--- config.mk ---
export PLATFORM = asap7
export DESIGN_NAME = shake_block_loader
export DESIGN_NICKNAME = d
export VERILOG_FILES = /design/src/rtl/keccak_pkg.sv /design/src/rtl/shake_block_loader.sv
export SDC_FILE = /design/constraint.sdc
export NUM_CORES = 2
export LEC_CHECK = 0
export ABC_CLOCK_PERIOD_IN_PS = 240
export BUFFER_PORTS_ARGS = -buffer_cell BUFx2_ASAP7_75t_R
export CORE_MARGIN = 1.5
export CORE_UTILIZATION = 50
export CORNER = BC
export CTS_CLUSTER_SIZE = 40
export DETAILED_ROUTE_END_ITERATION = 10
export GPL_ROUTABILITY_DRIVEN = 0
export PLACE_DENSITY = 0.75
export SLEW_MARGIN = 0
export SYNTH_ARGS = -nofsm -noshare
export SYNTH_HDL_FRONTEND = slang
export SYNTH_SLANG_ARGS = --single-unit
--- constraint.sdc ---
# times in ps, capacitances in fF
create_clock -name clk -period 240 [get_ports clk]
set_clock_uncertainty 15 [all_clocks]
set_input_delay 0 -clock clk [delete_from_list [all_inputs] [get_ports clk]]
set_output_delay 0 -clock clk [all_outputs]
set_load 1 [all_outputs]
--- src/rtl/keccak_pkg.sv ---
// ============================================================================
// keccak_pkg: shared SHAKE256 rate geometry, padding bytes and loader states.
// Rev 1.0
// ============================================================================
`default_nettype none

package keccak_pkg;

  localparam int         RATE_BITS    = 1088;
  localparam int         RATE_WORDS   = 17;
  localparam logic [7:0] SHAKE_SUFFIX = 8'h1F;
  localparam logic [7:0] PAD_LAST     = 8'h80;

  typedef logic [RATE_BITS-1:0] rate_block_t;

  typedef enum logic [1:0] {
    FILL  = 2'd0,
    FULL  = 2'd1,
    FINAL = 2'd2
  } loader_state_e;

endpackage

`default_nettype wire

--- src/rtl/shake_block_loader.sv ---
// ============================================================================
// shake_block_loader: packs 64-bit message words into SHAKE256 rate blocks and
// applies the 0x1F ... 0x80 multi-rate padding. Rev 1.0
// ============================================================================
`default_nettype none

module shake_block_loader #(
  parameter int RATE_WORDS = 17,
  parameter int WORD_W     = 64
) (
  input  logic                         clk,
  input  logic                         rst,
  input  logic                         in_valid,
  output logic                         in_ready,
  input  logic [WORD_W-1:0]            in_data,
  input  logic                         in_last,
  input  logic [3:0]                   in_bytes,
  output logic                         blk_valid,
  input  logic                         blk_ready,
  output logic [RATE_WORDS*WORD_W-1:0] blk_data,
  output logic                         blk_last
);

  import keccak_pkg::*;

  localparam int                BYTES_W    = WORD_W / 8;
  localparam int                BLK_W      = RATE_WORDS * WORD_W;
  localparam int                WCNT_W     = $clog2(RATE_WORDS);
  localparam logic [WCNT_W-1:0] LAST_WORD  = WCNT_W'(RATE_WORDS - 1);
  localparam logic [3:0]        FULL_BYTES = 4'(BYTES_W);

  loader_state_e     state_q, state_d;
  logic [WCNT_W-1:0] wcnt_q, wcnt_d;
  logic              spill_q, spill_d;
  logic [BLK_W-1:0]  buf_q, buf_d;

  logic [3:0]        w_nbytes;
  logic              w_accept;
  logic              w_at_last;
  logic              w_spill;

  // Keep the first nbytes bytes, drop the rest, and drop the suffix right after them.
  function automatic logic [WORD_W-1:0] pack_last(input logic [WORD_W-1:0] data,
                                                  input logic [3:0]        nbytes);
    logic [WORD_W-1:0] w;
    w = '0;
    for (int k = 0; k < BYTES_W; k++) begin
      if (4'(k) < nbytes) begin
        w[8*k +: 8] = data[8*k +: 8];
      end else if (4'(k) == nbytes) begin
        w[8*k +: 8] = SHAKE_SUFFIX;
      end
    end
    return w;
  endfunction

  assign w_nbytes  = (in_bytes > FULL_BYTES) ? FULL_BYTES : in_bytes;
  assign w_accept  = (state_q == FILL) && in_valid;
  assign w_at_last = (wcnt_q == LAST_WORD);
  assign w_spill   = in_last && (w_nbytes == FULL_BYTES) && w_at_last;

  always_ff @(posedge clk) begin
    if (rst) begin
      state_q <= FILL;
      wcnt_q  <= '0;
      spill_q <= 1'b0;
      buf_q   <= '0;
    end else begin
      state_q <= state_d;
      wcnt_q  <= wcnt_d;
      spill_q <= spill_d;
      buf_q   <= buf_d;
      if (w_accept && in_last) begin
        assert (in_bytes <= FULL_BYTES)
          else $error("shake_block_loader: in_bytes=%0d out of range", in_bytes);
      end
    end
  end

  always_comb begin
    state_d = state_q;
    unique case (state_q)
      FILL: begin
        if (w_accept) begin
          if (in_last) begin
            state_d = w_spill ? FULL : FINAL;
          end else if (w_at_last) begin
            state_d = FULL;
          end
        end
      end
      FULL: begin
        if (blk_ready) begin
          state_d = spill_q ? FINAL : FILL;
        end
      end
      FINAL: begin
        if (blk_ready) begin
          state_d = FILL;
        end
      end
      default: state_d = FILL;
    endcase
  end

  always_comb begin
    in_ready  = 1'b0;
    blk_valid = 1'b0;
    blk_last  = 1'b0;
    unique case (state_q)
      FILL:  in_ready = !rst;
      FULL:  blk_valid = 1'b1;
      FINAL: begin
        blk_valid = 1'b1;
        blk_last  = 1'b1;
      end
      default: ;
    endcase
  end

  assign blk_data = buf_q;

  always_comb begin
    buf_d   = buf_q;
    wcnt_d  = wcnt_q;
    spill_d = spill_q;
    unique case (state_q)
      FILL: begin
        if (w_accept) begin
          for (int i = 0; i < RATE_WORDS; i++) begin
            if (wcnt_q == WCNT_W'(i)) begin
              buf_d[i*WORD_W +: WORD_W] = in_last ? pack_last(in_data, w_nbytes) : in_data;
            end
          end
          if (in_last) begin
            // A full final word pushes the suffix into byte 0 of the next word.
            if ((w_nbytes == FULL_BYTES) && !w_at_last) begin
              for (int i = 1; i < RATE_WORDS; i++) begin
                if ((wcnt_q + WCNT_W'(1)) == WCNT_W'(i)) begin
                  buf_d[i*WORD_W +: 8] = buf_d[i*WORD_W +: 8] | SHAKE_SUFFIX;
                end
              end
            end
            if (w_spill) begin
              spill_d = 1'b1;
            end else begin
              buf_d[BLK_W-8 +: 8] = buf_d[BLK_W-8 +: 8] | PAD_LAST;
            end
          end else if (!w_at_last) begin
            wcnt_d = wcnt_q + WCNT_W'(1);
          end
        end
      end
      FULL: begin
        if (blk_ready) begin
          buf_d   = '0;
          spill_d = 1'b0;
          if (spill_q) begin
            buf_d[7:0]          = SHAKE_SUFFIX;
            buf_d[BLK_W-8 +: 8] = PAD_LAST;
          end else begin
            wcnt_d = '0;
          end
        end
      end
      FINAL: begin
        if (blk_ready) begin
          buf_d  = '0;
          wcnt_d = '0;
        end
      end
      default: ;
    endcase
  end

endmodule

`default_nettype wire

--- asap7_excerpts/config.mk ---
# From asap7/config.mk (excerpt)
# A value set with ?= is a default, which the design's own settings replace.
export DONT_USE_CELLS          = *x1p*_ASAP7* *xp*_ASAP7*
export DONT_USE_CELLS          += SDF* ICG*
export PLACE_DENSITY ?= 0.60
export MIN_ROUTING_LAYER       ?= M2
export MIN_CLK_ROUTING_LAYER   ?= M4
export MAX_ROUTING_LAYER       ?= M7
--- asap7_excerpts/tech.lef ---
# From asap7/lef/asap7_tech_1x_201209.lef (excerpt)
LAYER M2
  TYPE ROUTING ;
  DIRECTION HORIZONTAL ;
  WIDTH 0.018 ;
  PITCH 0.045 0.036 ;
END M2
LAYER M3
  TYPE ROUTING ;
  DIRECTION VERTICAL ;
  PITCH 0.036 ;
  WIDTH 0.018 ;
END M3
LAYER M4
  TYPE ROUTING ;
  DIRECTION HORIZONTAL ;
  PITCH 0.048 ;
  WIDTH 0.024 ;
END M4
LAYER M5
  TYPE ROUTING ;
  DIRECTION VERTICAL ;
  PITCH 0.048 ;
  WIDTH 0.024 ;
END M5
LAYER M6
  TYPE ROUTING ;
  DIRECTION HORIZONTAL ;
  PITCH 0.064 ;
  WIDTH 0.032 ;
END M6
LAYER M7
  TYPE ROUTING ;
  DIRECTION VERTICAL ;
  PITCH 0.064 ;
  WIDTH 0.032 ;
  TYPE ROUTING ;
  DIRECTION VERTICAL ;
END M7
# From asap7/lef/asap7sc7p5t_28_R_1x_220121a.lef (excerpt)
SITE asap7sc7p5t
  CLASS CORE ;
  SIZE 0.054 BY 0.270 ;
END asap7sc7p5t
--- asap7_excerpts/setRC.tcl ---
# From asap7/setRC.tcl (excerpt)
# kohm/um and fF/um, for estimates until the routed wires are extracted.
set_layer_rc -layer M2 -resistance 4.62311E-02 -capacitance 1.84542E-01
set_layer_rc -layer M3 -resistance 3.63251E-02 -capacitance 1.53955E-01
set_layer_rc -layer M4 -resistance 2.03083E-02 -capacitance 1.89434E-01
set_layer_rc -layer M5 -resistance 1.93005E-02 -capacitance 1.71593E-01
set_layer_rc -layer M6 -resistance 1.18619E-02 -capacitance 1.76146E-01
set_layer_rc -layer M7 -resistance 1.25311E-02 -capacitance 1.47030E-01
set_wire_rc -signal -resistance 3.23151E-02 -capacitance 1.73323E-01
set_wire_rc -clock -resistance 5.13971E-02 -capacitance 1.44549E-01
--- asap7_excerpts/cells.lib ---
/* Parts of the Liberty data used for synthesis and timing (excerpt, values as in the source).
   Cells: for some kinds of gate, the type with the most instances after synthesis. It also covers
   part of the worst setup path after layout. Some of that path's arcs have their delay table, with
   only the index points near the path's slews and loads. Of an arc's conditions, only those that
   set its delay on the path are kept. The other tables are samples, cut to their first index
   points. All files have the units and conditions of the first. Other cells, attributes and tables
   are omitted. */
/* asap7/lib/NLDM/asap7sc7p5t_INVBUF_RVT_FF_nldm_220122.lib.gz */
library (asap7sc7p5t_INVBUF_RVT_FF_nldm_211120) {
  delay_model : table_lookup;
  capacitive_load_unit (1,ff);
  leakage_power_unit : "1pW";
  time_unit : "1ps";
  voltage_unit : "1V";
  nom_temperature : 0;
  nom_voltage : 0.77;
  operating_conditions (PVT_0P77V_0C) {
    process : 1;
    temperature : 0;
    voltage : 0.77;
  }
  cell (INVx1_ASAP7_75t_R) {
    area : 0.04374;
    leakage_power () {
      value : 32.6162;
    }
    pin (Y) {
      direction : output;
      function : "!A";
    }
    pin (A) {
      direction : input;
      capacitance : 0.683716;
    }
  }
}
/* asap7/lib/NLDM/asap7sc7p5t_OA_RVT_FF_nldm_211120.lib.gz */
library (asap7sc7p5t_OA_RVT_FF_nldm_211120) {
  lu_table_template (delay_template_7x7_x1) {
    variable_1 : input_net_transition;
    variable_2 : total_output_net_capacitance;
  }
  power_lut_template (power_template_7x7_x1) {
    variable_1 : input_transition_time;
    variable_2 : total_output_net_capacitance;
  }
  cell (OA211x2_ASAP7_75t_R) {
    area : 0.11664;
    pin (Y) {
      direction : output;
      function : "(A1 * B * C) + (A2 * B * C)";
      timing () {
        related_pin : "B";
        timing_sense : positive_unate;
        timing_type : combinational;
        when : "(A1 * A2 * C)";
        cell_fall (delay_template_7x7_x1) {
          index_1 ("10, 20");
          index_2 ("2.88, 5.76, 11.52");
          values ( \
            "30.0301, 34.6137, 42.2793", \
            "33.1619, 37.7473, 45.4664" \
          );
        }
      }
    }
    pin (A1) {
      direction : input;
      capacitance : 0.541166;
    }
    pin (A2) {
      direction : input;
      capacitance : 0.570419;
    }
    pin (B) {
      direction : input;
      capacitance : 0.437017;
    }
    pin (C) {
      direction : input;
      capacitance : 0.447261;
    }
  }
  cell (OAI22x1_ASAP7_75t_R) {
    area : 0.1458;
    leakage_power () {
      value : 120.078;
    }
    pin (Y) {
      direction : output;
      function : "(!A1 * !A2) + (!B1 * !B2)";
      internal_power () {
        related_pin : "B2";
        when : "(!A1 * A2 * !B1)";
        rise_power (power_template_7x7_x1) {
          index_1 ("5, 10, 20");
          index_2 ("0.72, 1.44");
          values ( \
            "0.504092, 0.50543", \
            "0.495454, 0.495867", \
            "0.493895, 0.494897" \
          );
        }
      }
    }
    pin (A1) {
      direction : input;
      capacitance : 1.19764;
    }
    pin (A2) {
      direction : input;
      capacitance : 1.33519;
    }
    pin (B1) {
      direction : input;
      capacitance : 1.10439;
    }
    pin (B2) {
      direction : input;
      capacitance : 1.24926;
    }
  }
}
/* asap7/lib/NLDM/asap7sc7p5t_SIMPLE_RVT_FF_nldm_211120.lib.gz */
library (asap7sc7p5t_SIMPLE_RVT_FF_nldm_250407) {
  lu_table_template (delay_template_7x7) {
    variable_1 : input_net_transition;
    variable_2 : total_output_net_capacitance;
  }
  cell (AND2x2_ASAP7_75t_R) {
    area : 0.08748;
    cell_leakage_power : 91.3895;
    leakage_power () {
      value : 91.3895;
    }
    pin (Y) {
      direction : output;
      function : "(A * B)";
      timing () {
        related_pin : "B";
        timing_sense : positive_unate;
        timing_type : combinational;
        cell_rise (delay_template_7x7) {
          index_1 ("5, 10, 20");
          index_2 ("1.44, 2.88");
          values ( \
            "14.5526, 17.064", \
            "16.0074, 18.5079", \
            "18.674, 21.1732" \
          );
        }
      }
    }
    pin (A) {
      direction : input;
      capacitance : 0.565527;
    }
    pin (B) {
      direction : input;
      capacitance : 0.577011;
    }
  }
  cell (NAND2x1_ASAP7_75t_R) {
    area : 0.08748;
    pin (Y) {
      direction : output;
      function : "(!A) + (!B)";
      timing () {
        related_pin : "B";
        timing_sense : negative_unate;
        timing_type : combinational;
        cell_fall (delay_template_7x7) {
          index_1 ("20, 40");
          index_2 ("1.44, 2.88");
          values ( \
            "9.95867, 13.8238", \
            "12.2779, 17.3905" \
          );
        }
      }
    }
    pin (A) {
      direction : input;
      capacitance : 1.07898;
    }
    pin (B) {
      direction : input;
      capacitance : 1.08055;
    }
  }
  cell (OR4x2_ASAP7_75t_R) {
    area : 0.11664;
    pin (Y) {
      direction : output;
      function : "(A) + (B) + (C) + (D)";
      timing () {
        related_pin : "C";
        timing_sense : positive_unate;
        timing_type : combinational;
        cell_fall (delay_template_7x7) {
          index_1 ("5, 10");
          index_2 ("2.88, 5.76");
          values ( \
            "34.4198, 39.6615", \
            "35.3186, 40.5636" \
          );
        }
      }
    }
    pin (A) {
      direction : input;
      capacitance : 0.656953;
    }
    pin (B) {
      direction : input;
      capacitance : 0.61397;
    }
    pin (C) {
      direction : input;
      capacitance : 0.611683;
    }
    pin (D) {
      direction : input;
      capacitance : 0.629715;
    }
  }
}
/* asap7/lib/NLDM/asap7sc7p5t_SEQ_RVT_FF_nldm_220123.lib */
library (asap7sc7p5t_SEQ_RVT_FF_nldm_220123) {
  lu_table_template (delay_template_7x7) {
    variable_1 : input_net_transition;
    variable_2 : total_output_net_capacitance;
  }
  power_lut_template (passive_power_template_7x1) {
    variable_1 : input_transition_time;
  }
  cell (DFFHQNx1_ASAP7_75t_R) {
    area : 0.2916;
    leakage_power () {
      value : 150.698;
    }
    pin (QN) {
      direction : output;
      function : "IQN";
    }
    pin (CLK) {
      direction : input;
      capacitance : 0.52201;
      internal_power () {
        when : "(!D * !QN)";
        fall_power (passive_power_template_7x1) {
          index_1 ("5, 10, 20");
          values ( \
            "0.729938, 0.724046, 0.718802" \
          );
        }
      }
    }
    pin (D) {
      direction : input;
      capacitance : 0.62135;
    }
    ff (IQN,IQNN) {
      clocked_on : "CLK";
      next_state : "!D";
    }
  }
  cell (DFFHQNx2_ASAP7_75t_R) {
    area : 0.30618;
    pin (QN) {
      direction : output;
      function : "IQN";
      timing () {
        related_pin : "CLK";
        timing_sense : non_unate;
        timing_type : rising_edge;
        cell_rise (delay_template_7x7) {
          index_1 ("5, 10, 20, 40");
          index_2 ("2.88, 5.76, 11.52");
          values ( \
            "43.2268, 49.3688, 59.2733", \
            "44.7913, 50.9558, 60.8703", \
            "47.3786, 53.5183, 63.422", \
            "51.1412, 57.2802, 67.1841" \
          );
        }
      }
    }
    pin (CLK) {
      direction : input;
      capacitance : 0.521959;
    }
    pin (D) {
      direction : input;
      capacitance : 0.621553;
    }
    ff (IQN,IQNN) {
      clocked_on : "CLK";
      next_state : "!D";
    }
  }
}
# Use of the excerpt's cells after synthesis

Cells by type:

| library cell     | count | area of all instances (um^2) |
|---|---|---|
| INVx1            | 1122  | 49.076 |
| DFFHQNx1         | 1096  | 319.594 |
| OAI22x1          | 948   | 138.218 |
| AND2x2           | 524   | 45.840 |
| NAND2x1          | 83    | 7.261 |
| OA211x2          | 45    | 5.249 |
| other types (37) | 903   | 89.711 |
| total            | 4721  | 654.948 |

# Cell delays on the worst setup path of the routed design

Loads are pin plus wire capacitance. Wire resistance can move a delay away from a plain table lookup.

Kind: reg-to-reg
Launch clock arrival: 82.9 ps

Arcs:

| library cell | timing arc | edge in and out | input wire delay (ps) | input transition (ps) | load capacitance (fF) | cell delay (ps) |
|---|---|---|---|---|---|---|
| DFFHQNx2     | CLK->QN    | rise->rise      | 0.0                   | 16.3                  | 5.30                  | 51.4 |
| NAND2x1      | B->Y       | rise->fall      | 0.3                   | 28.3                  | 1.45                  | 10.9 |
| OA211x2      | B->Y       | fall->fall      | 0.2                   | 14.2                  | 4.88                  | 34.2 |
| BUFx6f       | A->Y       | fall->fall      | 0.5                   | 20.9                  | 5.87                  | 18.2 |
| OR4x2        | C->Y       | fall->fall      | 0.5                   | 9.0                   | 3.05                  | 35.4 |
| BUFx6f       | A->Y       | fall->fall      | 0.1                   | 16.6                  | 15.48                 | 17.1 |
| BUFx6f       | A->Y       | fall->fall      | 10.2                  | 36.1                  | 11.45                 | 23.4 |
| OAI22x1      | A2->Y      | fall->rise      | 2.6                   | 17.0                  | 0.70                  | 10.4 |
| AND2x2       | B->Y       | rise->rise      | 0.1                   | 17.5                  | 0.71                  | 16.7 |

Arrival: 315.0 ps
Data required time: 299.1 ps
Path slack: -15.9 ps

==> results.json <==
{
  "yosys-top-cells-area": "DFFHQNx1 (49%), OAI22x1 (21%), INVx1 (7.5%), AND2x2 (7.0%), BUFx2 (2.9%)",
  "worst_slack_ps": -15.9,
  "drc": 0,
  "slowest_delay_ps": 51,
  "grt_max_degree": 150,
  "ys_async_sr_fraction": 0,
  "report.final.slew_viol_count": 0,
  "status": "finished with violations",
  "timing.fmax_ghz": 3.91,
  "fill_cells": 6011,
  "cap_violations": 0,
  "ys_seq_elements": 1096,
  "vias_per_cell": 7.99,
  "tightest_slew_ps": 302,
  "total_power_uw": 15100,
  "die_x_um": 39.2,
  "yosysTopAreaCell": "DFFHQNx1",
  "finalHoldViolCount": 0,
  "antenna_cells": 0,
  "cts.sinks": 1096,
  "slew_headroom": 0.0566,
  "cp.depth": 8,
  "clock_latency_ps": 86,
  "synth_top_area_share": 0.488,
  "ff2ff_path_depth": 8,
  "min_path_type": "in2reg",
  "grt_overflow_total": 0,
  "yosysUniqueCellTypes": 43,
  "final_layout_size_suffix_gt1_frac": 0.467,
  "violations": "negative setup slack",
  "dp_hpwl_um": 18800,
  "multi_input_area_sq_um": 251,
  "ioPinCount": 1164,
  "crit_chain": "NAND2x1, OA211x2, BUFx6f, OR4x2, BUFx6f, BUFx6f, OAI22x1, AND2x2",
  "grt_util_all_layers": 0.183,
  "core_sq_um": 1300,
  "ant_nets": 0,
  "syn-cell-area_sq_um": 655,
  "p_leak_uw": 0.589,
  "final_core_util": 0.657,
  "cp.required_ps": 299,
  "crit_arrival_ps": 315,
  "avgSynthCellArea_sq_um": 0.139,
  "path_max_fanout": 8,
  "wl_per_cell_um": 3.63,
  "ys_warn_count": 1,
  "cts_inserted_buffers": 54,
  "cts_tree": "done",
  "routed_wirelength_um": 25000,
  "syn_nets": 4794,
  "fp.dieArea_sq_um": 1540,
  "finalSetupViolCount": 882,
  "ctsHtreeMaxLevel": 2,
  "finalCritPeriodShare": 1.07,
  "period_needed_ps": 256,
  "synthCells": 4721,
  "rsz0062_at_grt": "true",
  "final_nets": 6588,
  "num_rows": 133,
  "grt_pass1_vias": 47100,
  "cts.path.max_buffers": 3,
  "start_kind": "flip-flop",
  "ir_drop_mv": 10.4,
  "vias": 55100,
  "path_buf_inv": 3,
  "cp_slowest_cell": "DFFHQNx2",
  "crit_family": "simple AND/OR/NAND/NOR gates",
  "path_class": "reg2reg",
  "register_area_sq_um": 320,
  "timing.critical_path.mode_cell": "BUFx6f",
  "dp_slack_ps": -18.4,
  "syn_to_final_growth_pct": 30.3,
  "start_util": 0.504,
  "clk_pin_slew_ps": 16,
  "numPortBuffers": 1163,
  "min_path_cells": 9,
  "synthFlopType": "DFFHQNx1",
  "cp-end-kind": "flip-flop",
  "ys_seq_area_frac": 0.488,
  "reg2reg_slack_ps": -16,
  "first_pass_iters": 4,
  "drt-initial-drc-count": 1276,
  "powerDensity_nw_per_um2": 17700,
  "die_height_um": 39.2,
  "root_buffer": "BUFx8",
  "grt_pass1_wl_um": 33400
}
## registers in the layout (all words and copies together) (netlist names)
register / count
spill_q: 1
blk_data: 1088
wcnt_q: 5
state_q: 2
## power by group
group / switching [uW] / leakage (uW) / total (uW) / internal (uW)
Combinational: 1610 / 0.384 / 2690 / 1070
Clock: 2610 / 0.0243 / 5350 / 2740
Sequential: 55.9 / 0.181 / 7080 / 7030
Total: 4270 / 0.589 / 15100 / 10800
## synth_stat cells, types with 31 or more instances
master       n
INVx1     1122
DFFHQNx1  1096
OAI22x1    948
AND2x2     524
BUFx2      262
BUFx3      137
NAND2x1     83
OR3x1       73
OA22x2      50
AOI21x1     49
OA211x2     45
OAI21x1     43
AO21x1      31
OR2x2       31
## repair_timing
item,CTS,global route
endpoints found under the setup margin,559,1013
setup buffers,33,45
endpoints found under the hold margin,1096,13
gates resized for setup,79,256
hold buffers,381,4
pin swaps,43,146
cloned,8,45
## layer usage
layer / share of wire / vias up / GRT usage / wire length, um
M6: 0.00052 / 0 / 0 / 13
M1: - / 18800 / - / -
M5: 0.050 / 18 / 0.0497 / 1250
M7: 0 / - / 0 / 0
M4: 0.17 / 1017 / 0.0763 / 4240
M3: 0.47 / 5658 / 0.373 / 11800
M2: 0.31 / 29600 / 0.396 / 7680
## metrics by stage
step	hold WS [ps]	TNS (ps)	std cells	area, sq um
final	4.44	-5019	6894	853
after detailed placement	17.2	-5395	6286	770
after floorplan	2.07	-178	4721	657
after CTS	0.112	-524	6810	832
after global placement	16.9	-3801	6286	770
after global routing	-0.505	-8784	6894	853
## layout make-up
class                      instances  share of cell area
sequential                      1096               0.375
multi-input combinational       2049               0.294
timing repair buffer            2188               0.232
inverter                        1125              0.0578
clock buffer                      83              0.0265
tap                              333              0.0114
clock inverter                    19             0.00349
timing repair inverter             1           0.0000684
## cells in the final DEF (no fill, tap or decap), types with 54 or more instances in the layout
master    Yosys  final
NAND2x1      83     54
DFFHQNx1   1096   1092
AND2x2      524    525
BUFx3       137    293
OR3x1        73     56
BUFx6f       23    252
INVx1      1122   1120
OAI22x1     948    948
BUFx2       262   1548
BUFx12f       7     69
## kinds of logic (layout without fill, tap and decap cells)
logic type | Yosys count | in the layout | synth area share
compound gates | 1229 | 1230 | 0.264
flops | 1096 | 1096 | 0.488
buf+inv | 1579 | 3416 | 0.135
simple gates | 815 | 817 | 0.112
xor+xnor | 2 | 2 | 0.000512
## worst reg2reg max path, delay by kind of cell, from the launching register on
kind                   cells  stage delay [ps]
buffers and inverters      3               70
AND/OR/NAND/NOR            3               64
flip-flops                 1               51
AO/OA/AOI/OAI              2               47
## path summary, 6_finish.rpt
path | from | end
worst max-delay path | state_q[0] | blk_data[315]
worst min-delay path | in_data[62] | blk_data[1086]
worst max register to register | state_q[0] | blk_data[315]
worst min register to register | blk_data[1062] | blk_data[1062]
Power figures use the tool's default switching activity.
